**config.mk**
```make
export PLATFORM = ihp-sg13g2
export DESIGN_NAME = disk_nibble_reader_flat
export DESIGN_NICKNAME = d
export VERILOG_FILES = /design/src/rtl/disk_nibble_reader_if.sv /design/src/rtl/disk_nibble_reader.sv /design/src/flat_wrapper.sv
export SDC_FILE = /design/constraint.sdc
export NUM_CORES = 1
export LEC_CHECK = 0
export ABC_CLOCK_PERIOD_IN_PS = 1100
export BUFFER_PORTS_ARGS = -buffer_cell sg13g2_buf_4
export CAP_MARGIN = 10
export CORE_ASPECT_RATIO = 1.5
export CORE_UTILIZATION = 25
export DETAILED_ROUTE_END_ITERATION = 16
export GPL_TIMING_DRIVEN = 0
export PLACE_DENSITY_LB_ADDON = 0.12
export SLEW_MARGIN = 20
export SYNTH_ARGS = -nofsm -noshare
export SYNTH_HDL_FRONTEND = slang
export SYNTH_SLANG_ARGS = --single-unit
```
**constraint.sdc**
```tcl
create_clock -name Clk -period 1.1 [get_ports Clk]
set_clock_uncertainty 0.05 [all_clocks]
set_input_delay 0.055 -clock Clk [delete_from_list [all_inputs] [get_ports Clk]]
set_output_delay 0.055 -clock Clk [all_outputs]
set_load 0.05 [all_outputs]
```
**src/rtl/disk_nibble_reader_if.sv**
```systemverilog
// Handshake bundle between the disk read path (slave) and the drive/CPU side (master).
interface disk_nibble_reader_if #(
   parameter int DATA_WIDTH = 8
);
   logic                  enable;
   logic                  rd_pulse;
   logic                  rd_ack;
   logic [DATA_WIDTH-1:0] data_out;
   logic                  data_valid;
   logic                  overrun;
   logic                  sync_lock;

   modport master (
      output enable, rd_pulse, rd_ack,
      input  data_out, data_valid, overrun, sync_lock
   );

   modport slave (
      input  enable, rd_pulse, rd_ack,
      output data_out, data_valid, overrun, sync_lock
   );
endinterface

```
**src/rtl/disk_nibble_reader.sv**
```systemverilog
// Read-side serial-to-parallel path: bit-cell recovery, self-syncing shifter and CPU data latch.
// Define DISK_SYNC_DETECT_EN to add sync_lock after SYNC_COUNT consecutive all-ones nibbles.
module disk_nibble_reader #(
   parameter int DATA_WIDTH  = 8,
   parameter int CELL_CYCLES = 28,
   parameter int SYNC_COUNT  = 4
) (
   input  logic                Clk,
   input  logic                Reset,
   disk_nibble_reader_if.slave bus
);
   localparam int              CntW     = $clog2(CELL_CYCLES);
   localparam logic [CntW-1:0] CellLast = CntW'(CELL_CYCLES - 1);
   localparam logic [CntW-1:0] CellHalf = CntW'(CELL_CYCLES / 2);

   if (CELL_CYCLES < 4 || (CELL_CYCLES % 2) != 0 || SYNC_COUNT < 1) begin : g_bad_cfg
      $error("disk_nibble_reader: CELL_CYCLES must be even and >= 4, SYNC_COUNT >= 1");
   end

   logic [CntW-1:0]       cell_cnt;
   logic                  one_pending;
   logic [DATA_WIDTH-1:0] shreg;
   logic [DATA_WIDTH-1:0] data_q;
   logic                  valid_q;
   logic                  overrun_q;

   logic                  cell_end;
   logic                  shift_en;
   logic                  complete;
   logic [DATA_WIDTH-1:0] shift_next;

   // A pulse on the cell-end cycle re-centres the cell instead of shifting.
   always_comb begin
      cell_end   = (cell_cnt == CellLast);
      shift_en   = bus.enable && cell_end && !bus.rd_pulse;
      shift_next = {shreg[DATA_WIDTH-2:0], one_pending};
      complete   = shift_en && shift_next[DATA_WIDTH-1];
   end

   // NOTE: state is written only with non-blocking assignments so every register
   // samples the pre-edge values, independent of block ordering.
   always_ff @(posedge Clk or posedge Reset) begin
      if (Reset) begin
         cell_cnt    <= '0;
         one_pending <= 1'b0;
         shreg       <= '0;
      end else if (!bus.enable) begin
         cell_cnt    <= '0;
         one_pending <= 1'b0;
         shreg       <= '0;
      end else if (bus.rd_pulse) begin
         cell_cnt    <= CellHalf;
         one_pending <= 1'b1;
      end else if (cell_end) begin
         cell_cnt    <= '0;
         one_pending <= 1'b0;
         shreg       <= complete ? '0 : shift_next;
      end else begin
         cell_cnt    <= cell_cnt + 1'b1;
      end
   end

   // Data latch survives enable=0 so the CPU can still collect the last nibble.
   always_ff @(posedge Clk or posedge Reset) begin
      if (Reset) begin
         data_q    <= '0;
         valid_q   <= 1'b0;
         overrun_q <= 1'b0;
      end else begin
         if (complete) begin
            data_q  <= shift_next;
            valid_q <= 1'b1;
         end else if (bus.rd_ack) begin
            valid_q <= 1'b0;
         end
         if (complete && valid_q && !bus.rd_ack) overrun_q <= 1'b1;
      end
   end

   assign bus.data_out   = data_q;
   assign bus.data_valid = valid_q;
   assign bus.overrun    = overrun_q;

`ifdef DISK_SYNC_DETECT_EN
   localparam int              RunW   = $clog2(SYNC_COUNT + 1);
   localparam logic [RunW-1:0] RunMax = RunW'(SYNC_COUNT);

   logic [RunW-1:0] ff_run;
   logic [RunW-1:0] ff_run_next;
   logic            sync_q;

   always_comb begin
      // NOTE: default first so no path through this block leaves ff_run_next unassigned
      // (which would infer a latch).
      ff_run_next = '0;
      if (&shift_next) ff_run_next = (ff_run == RunMax) ? RunMax : ff_run + 1'b1;
   end

   always_ff @(posedge Clk or posedge Reset) begin
      if (Reset) begin
         ff_run <= '0;
         sync_q <= 1'b0;
      end else if (!bus.enable) begin
         ff_run <= '0;
         sync_q <= 1'b0;
      end else if (complete) begin
         ff_run <= ff_run_next;
         sync_q <= (ff_run_next == RunMax);
      end
   end

   assign bus.sync_lock = sync_q;
`else
   assign bus.sync_lock = 1'b0;
`endif
endmodule

```
**src/flat_wrapper.sv**
```systemverilog
// flat-port wrapper written by rule: the top's interface ports become plain ports
module disk_nibble_reader_flat 
#(
   parameter int DATA_WIDTH  = 8,
   parameter int CELL_CYCLES = 28,
   parameter int SYNC_COUNT  = 4
)
  (Clk, Reset, bus_enable, bus_rd_pulse, bus_rd_ack, bus_data_out, bus_data_valid, bus_overrun, bus_sync_lock);
  disk_nibble_reader_if #(.DATA_WIDTH(DATA_WIDTH)) bus_i ();
  input  logic Clk;
  input  logic Reset;
  input wire logic [$bits(bus_i.enable)-1:0] bus_enable;
  input wire logic [$bits(bus_i.rd_pulse)-1:0] bus_rd_pulse;
  input wire logic [$bits(bus_i.rd_ack)-1:0] bus_rd_ack;
  output wire logic [$bits(bus_i.data_out)-1:0] bus_data_out;
  output wire logic [$bits(bus_i.data_valid)-1:0] bus_data_valid;
  output wire logic [$bits(bus_i.overrun)-1:0] bus_overrun;
  output wire logic [$bits(bus_i.sync_lock)-1:0] bus_sync_lock;
  assign bus_i.enable = bus_enable;
  assign bus_i.rd_pulse = bus_rd_pulse;
  assign bus_i.rd_ack = bus_rd_ack;
  assign bus_data_out = bus_i.data_out;
  assign bus_data_valid = bus_i.data_valid;
  assign bus_overrun = bus_i.overrun;
  assign bus_sync_lock = bus_i.sync_lock;
  disk_nibble_reader #(.DATA_WIDTH(DATA_WIDTH), .CELL_CYCLES(CELL_CYCLES), .SYNC_COUNT(SYNC_COUNT)) u_core (.Clk(Clk), .Reset(Reset), .bus(bus_i));
endmodule
```
==> summary.md, run 1 <==
| Metric | Value |
|---|---|
| Status | finished, final reports clean |
| Slowest stage delay, CP | 0.19 ns |
| Grt total ovfl | 0 |
| Clk Latency, worst-skew pair | 0.19 ns |
| Setup Total Neg Slack | 0 ns |
| GR Util All Layers | 3.37% |
| Worst-path fanout max | 8 |
| Netlist cell types | 22 |
| WL Metal2 | 1790 microns |
| CP arrival | 1.11 ns |
| Sequential area share after synthesis | 60.9% |
| Via count | 720 |
| Startpoint types | flip-flop |
| Most frequent cells in the layout | dfrbpq_1 (20), buf_4 (19), buf_1 (17) |
| Final Hold Viols | 0 |
| Syn nets | 93 |
| Root buf cell | buf_4 |
| ANT cells | 0 |
| CP Capture Type | flip-flop |
| Synthesis-to-layout area growth | 25.9% |
| Port Buffer Count | 14 |
| Finished Layout Cells | 127 |
| Pwr/cell area | 682 nW/um^2 |
| Vias per cell | 5.67 |
| Flop2flop setup slack | 0.01 ns |
| Detail Route Metal4 WL | 19 microns |
| Initial core utilization | 26.0% |
| Most common cell after layout, fill and taps aside | dfrbpq_1 |
| Final worst slack | 0.0109 ns |
| Reg clk slew, reported paths | 0.05 ns |
| GPL Wtd Cong | 0.457 |
| Area share of the largest cell type after synthesis | 60.9% |
| CTS tree | done |
| Worst-Margin Slew | 0.248 ns |
| Dpl hpwl | 2230 microns |
| Initial detailed-routing violation count | 19 |
| Die Y | 140 microns |
| Final worst-path cycle share | 99.0% |
| Die X-Extent | 105 microns |
| Top Ports | 16 |
| Max-fanout violation count | 0 |
| Drt total wl | 3130 microns |
| Max VDD drop | 0.00333 V |
| Rows | 27 |
| Initial antenna violation count | 0 |
| Syn. warnings | 1 |
| Placeable core area | 7100 sq um |
| Synthesized area | 1850 sq um |
| Slowest cell on crit path | dfrbpq_2 |
| Critical-path cell list | nand3_1, buf_1, nor4_2, buf_8, mux2_1 |
| Number of global-route vias before repair | 813 |
| Clock sinks | 23 |
| DRT antenna net count | 0 |
| Routed length on Metal3 | 1320 microns |
| DP Cell Count | 109 |
| CTS Buf Count | 5 |
| Clock Path Buffers | 2 |
| DR WL/cell | 24.6 microns |
| Synth Instances | 88 |
| Final Util | 32.8% |
| Min Tclk post-route | 1.09 ns |
| DRC Markers | 0 |
| Min-delay worst type | primary input to flip-flop |
| Max H-tree Level | 2 |
| Slew margin rel. | 90.1% |
| Share of cells above drive strength 1 | 22.8% |
| Leak | 309 nW |
| Synth Register Bits | 23 |
| Synth area leader | dfrbpq_1 |
| First-pass iteration count of the detailed router | 4 |
| Nets@finish | 132 |
| Die ar. | 14800 sq um |
| Tap cells | 0 |
| MaxCap Viol Count | 0 |
| Pin count of the biggest net entering global routing | 9 |
| Synth top area cells | dfrbpq_1 (61%), mux2_1 (14%), and2_1 (6.4%) |
| Fmax | 0.918 GHz |
| DP Worst Slack | -0.208 ns |
| WHS | 0.0242 ns |
| CP required | 1.12 ns |
| Global-route wire length before repair | 5100 microns |
| Setup Viol. Count Final | 0 |
| Slew Viols, Final | 0 |
| Crit path kind | flip-flop to flip-flop |
| Avg Cell Area, Syn | 21.0 sq um |
| Unrepaired setup endpoints after global routing | yes |
## metal layers
layer	share of wire (%)	GRT usage, %	vias to the layer above
Metal3	42	5.28	4
Metal2	57	8.58	326
Metal5	0	0	-
Metal1	-	-	390
Metal4	0.61	0	0
## flip-flops by register name, indices dropped and copies added (netlist names)
signal and flops:
u_core.bus.data_out 8, u_core.bus.data_valid 1, u_core.bus.overrun 1, u_core.cell_cnt 5, u_core.one_pending 1, u_core.shreg 7
## stage by stage
stage                     total power, W  cell area (sq um)
after floorplan                  0.00120               1850
after global placement           0.00122               2060
after detailed placement         0.00123               2110
after CTS                        0.00160               2300
after global routing             0.00165               2330
final                            0.00159               2330
## cell usage after synthesis, drive strengths merged
library cell and count:
a21o 2, a21oi 3, nor2 5, nor2b 2, and2 13, nor4 2, mux2 15, tielo 1
nand3 2, inv 5, buf 3, xor2 1, nand2b 2, o21ai 3, nand2 2, dfrbpq 23
or2 2, nor3 1, and3 1
## kinds of logic after synthesis
| kind of cell | count (synthesis) | synth area share [%] |
|---|---|---|
| other | 1 | 0.393 |
| XOR/XNOR | 1 | 0.785 |
| flip-flops | 23 | 60.9 |
| buffers and inverters | 8 | 2.75 |
| multiplexers | 15 | 14.8 |
| AO/OA/AOI/OAI | 8 | 4.32 |
| AND/OR/NAND/NOR | 32 | 16.0 |
## path summary, 6_finish.rpt
check,from,to,cells after the start
worst max-delay path,u_core.cell_cnt[0],u_core.shreg[4],5
max in group asynchronous,Reset,u_core.bus.data_out[6],4
worst max register to register,u_core.cell_cnt[0],u_core.shreg[4],5
min in group asynchronous,Reset,u_core.shreg[5],3
worst min-delay path,bus_rd_pulse,u_core.cell_cnt[3],3
worst min register to register,u_core.bus.overrun,u_core.bus.overrun,1
## power breakdown
part           total [W]  switching, W  internal [W]
Combinational  0.0000692     0.0000406     0.0000286
Sequential       0.00115    0.00000828       0.00114
Clock           0.000367      0.000186      0.000181
Total            0.00159      0.000235       0.00135
## what timing repair did
item,CTS,global route
setup buffers,9,3
setup endpoints to repair,14,17
resized for setup,5,4
pin swaps,1,3
endpoints found under the hold margin,1,0
hold buffers,1,0
## critical path: cells and delay by family, from the launching register on
kind | cells | cell delay (ns)
buffers and inverters | 2 | 0.25
DFF | 1 | 0.19
muxes | 1 | 0.15
and+or+nand+nor | 2 | 0.31
## layout make-up
cell class / count / area, sq um
Fill cell: 478 / 4780
Sequential cell: 23 / 1130
Multi-Input combinational cell: 56 / 675
Timing Repair Buffer: 32 / 377
Clock buffer: 6 / 79.8
Inverter: 5 / 27.2
Buffer: 3 / 23.6
Tie cell: 1 / 7.26
Clock inverter: 1 / 5.44
Power figures use the tool's default switching activity.
==> run 2: changes to the inputs <==
Settings changed: SETUP_SLACK_MARGIN from default to 0.02.
==> run 2 against run 1 <==
Critical endpoint is now u_core.bus.data_out[4]. Total power increased by 0.47%. Utilization rose by 0.54 points. Maximum frequency fell by 1.8%. Clock power is 1% higher. The flow now finishes with violations (negative setup slack). Clock-buffer cell count stayed put. Sequential power about the same. Largest cell class unchanged. Flip-flop and latch count unchanged.
==> summary.md, run 2 (synthesis results as in run 1) <==
| Metric | Value |
|---|---|
| Worst hold stages | 3 (unchanged) |
| Switching share of power | 15.1% (was 14.8%) |
| Most frequent cells in the layout | buf_4 (20), dfrbpq_1 (20), buf_1 (16) (was dfrbpq_1 (20), buf_4 (19), buf_1 (17)) |
| Rows | 27 (unchanged) |
| Failing checks | negative setup slack |
| Top Ports | 16 (unchanged) |
| Vias per cell | 5.59 (was 5.67) |
| Worst R2R Start | u_core.cell_cnt[1] (was u_core.cell_cnt[0]) |
| Min-delay worst type | primary input to flip-flop (unchanged) |
| Port Buffer Count | 14 (unchanged) |
| Startpoint types | flip-flop (unchanged) |
| Initial detailed-routing violation count | 24 (was 19) |
| Worst-Margin Slew | 0.248 ns (about the same) |
| Seq pwr share | 72.2% (was 72.5%) |
| Fmax | 0.902 GHz (was 0.918 GHz) |
| Nets@finish | 135 (was 132) |
| Slew margin rel. | 90.1% (about the same) |
| Detail Route Metal4 WL | 34 microns (was 19 microns) |
| Placeable core area | 7100 sq um (unchanged) |
| Via count | 727 (was 720) |
| CTS tree | done (unchanged) |
| Combinational fraction of design power | 4.5% (was 4.4%) |
| Reg clk slew, reported paths | 0.05 ns (about the same) |
| Final worst-path cycle share | 101% (was 99.0%) |
| Synthesis-to-layout area growth | 28.0% (was 25.9%) |
| Die Y | 140 microns (unchanged) |
| Status | finished, violations left (was finished, final reports clean) |
| Root buf cell | buf_4 (unchanged) |
| DRC Markers | 0 (unchanged) |
| Reg2Reg Depth | 6 (was 5) |
| WL Metal2 | 1890 microns (was 1790 microns) |
| Critical R2R Capture | u_core.bus.data_out[4] (was u_core.shreg[4]) |
| Max VDD drop | 0.00401 V (was 0.00333 V) |
| Number of global-route vias before repair | 818 (was 813) |
| Worst-path fanout max | 8 (unchanged) |
| Sw Pwr | 0.000240 W (was 0.000235 W) |
| Clock Path Buffers | 2 (unchanged) |
| Final Util | 33.3% (was 32.8%) |
| Share of cells above drive strength 1 | 26.2% (was 22.8%) |
| CTS Buf Count | 5 (unchanged) |
| Min Tclk post-route | 1.11 ns (was 1.09 ns) |
| Setup Viol. Count Final | 7 (was 0) |
| Pin count of the biggest net entering global routing | 9 (unchanged) |
| WHS | 0.0268 ns (was 0.0242 ns) |
| MaxCap Viol Count | 0 (unchanged) |
| Int Pwr | 0.00135 W (about the same) |
| Pwr/cell area | 674 nW/um^2 (was 682 nW/um^2) |
| GPL Wtd Cong | 0.457 (unchanged) |
| Clk Latency, worst-skew pair | 0.19 ns (about the same) |
| Worst Hold Path EP | u_core.cell_cnt[3] (unchanged) |
| Setup Total Neg Slack | -0.0461 ns (was 0 ns) |
| Tap cells | 0 (unchanged) |
| Global-route wire length before repair | 5130 microns (was 5100 microns) |
| Unrepaired setup endpoints after global routing | yes (unchanged) |
| Dpl hpwl | 2230 microns (unchanged) |
| Initial antenna violation count | 0 (unchanged) |
| CP required | 1.12 ns (about the same) |
| GR Util All Layers | 3.39% (was 3.37%) |
| Max-fanout violation count | 0 (unchanged) |
| Clock network power share | 23.3% (was 23.1%) |
| Largest register FFs | 8 (unchanged) |
| Hold Path Origin | bus_rd_pulse (unchanged) |
| Routed length on Metal3 | 1280 microns (was 1320 microns) |
| Die X-Extent | 105 microns (unchanged) |
| CP Capture Type | flip-flop (unchanged) |
| Slew Viols, Final | 0 (unchanged) |
| CP arrival | 1.13 ns (was 1.11 ns) |
| DR WL/cell | 24.7 microns (was 24.6 microns) |
| Grt total ovfl | 0 (unchanged) |
| First-pass iteration count of the detailed router | 4 (unchanged) |
| Final Hold Viols | 0 (unchanged) |
| ANT cells | 0 (unchanged) |
| Flop2flop setup slack | -0.009 ns (was 0.01 ns) |
| Die ar. | 14800 sq um (unchanged) |
| DP Worst Slack | -0.208 ns (unchanged) |
| Max H-tree Level | 2 (unchanged) |
| Initial core utilization | 26.0% (unchanged) |
| Crit path kind | flip-flop to flip-flop (unchanged) |
| DRT antenna net count | 0 (unchanged) |
| Final worst slack | -0.00885 ns (was 0.0109 ns) |
| Clock sinks | 23 (unchanged) |
| Leak | 306 nW (was 309 nW) |
| Drt total wl | 3210 microns (was 3130 microns) |
==> run 2: changes by cell type in the layout (fill, tap and decap cells not counted) <==
cell | previous run | this run
nor2_1 | 5 | 4
buf_4 | 19 | 20
nor2_2 | 0 | 1
buf_1 | 17 | 16
buf_2 | 2 | 5
==> run 2: cell type report <==
class / instances / area (sq um)
Inverter: 5 / 27.2
Fill cell: 481 / 4740
Timing Repair Buffer: 35 / 412
Tie cell: 1 / 7.26
Buffer: 3 / 23.6
Clock inverter: 1 / 5.44
Sequential cell: 23 / 1130
Multi-Input combinational cell: 56 / 679
Clock buffer: 6 / 79.8
==> run 2: through the flow <==
step	area, sq um	power (W)	cells
after CTS	2310	0.00161	127
final	2370	0.00160	130
after floorplan	1850	0.00120	88
after global placement	2060	0.00122	102
after detailed placement	2110	0.00123	109
after global routing	2370	0.00165	130
==> run 2: worst max-delay path by stage <==
stage	start	endpoint	cells past startpoint
floorplan	u_core.cell_cnt[1]	u_core.shreg[0]	3
global placement	u_core.cell_cnt[0]	u_core.shreg[0]	3
detailed placement	u_core.cell_cnt[1]	u_core.bus.data_out[0]	5
CTS	u_core.cell_cnt[0]	u_core.cell_cnt[4]	9
global route	u_core.cell_cnt[1]	u_core.bus.data_out[0]	6
finish	u_core.cell_cnt[1]	u_core.bus.data_out[4]	6
==> run 2: routing by layer <==
metal	GRT usage, %	vias to the layer above	share of wire [%]
Metal4	0	0	1.1
Metal5	0	-	0
Metal1	-	398	-
Metal3	5.30	11	40
Metal2	8.64	318	59
==> run 2: power by group through the flow <==
stage               registers (W)  clock network (W)   logic, W
floorplan                 0.00117                  0  0.0000316
finish                    0.00115           0.000372  0.0000721
detailed placement        0.00117                  0  0.0000590
global route              0.00115           0.000418  0.0000810
CTS                       0.00115           0.000385  0.0000703
global placement          0.00117                  0  0.0000531
==> run 2: critical path: stages, from the launching register on <==
cell	delay, ns
dfrbpq_2	0.20
nand3_1	0.12
buf_4	0.11
nor4_2	0.15
buf_2	0.13
buf_8	0.09
mux2_1	0.15
==> run 2: what timing repair did <==
action,4_1_cts,5_1_grt
hold buffers,1,0
endpoints found under the hold margin,1,0
endpoints found under the setup margin,14,17
gates resized for setup,6,7
setup buffers,10,3
cloned,0,0
pin swaps,2,3
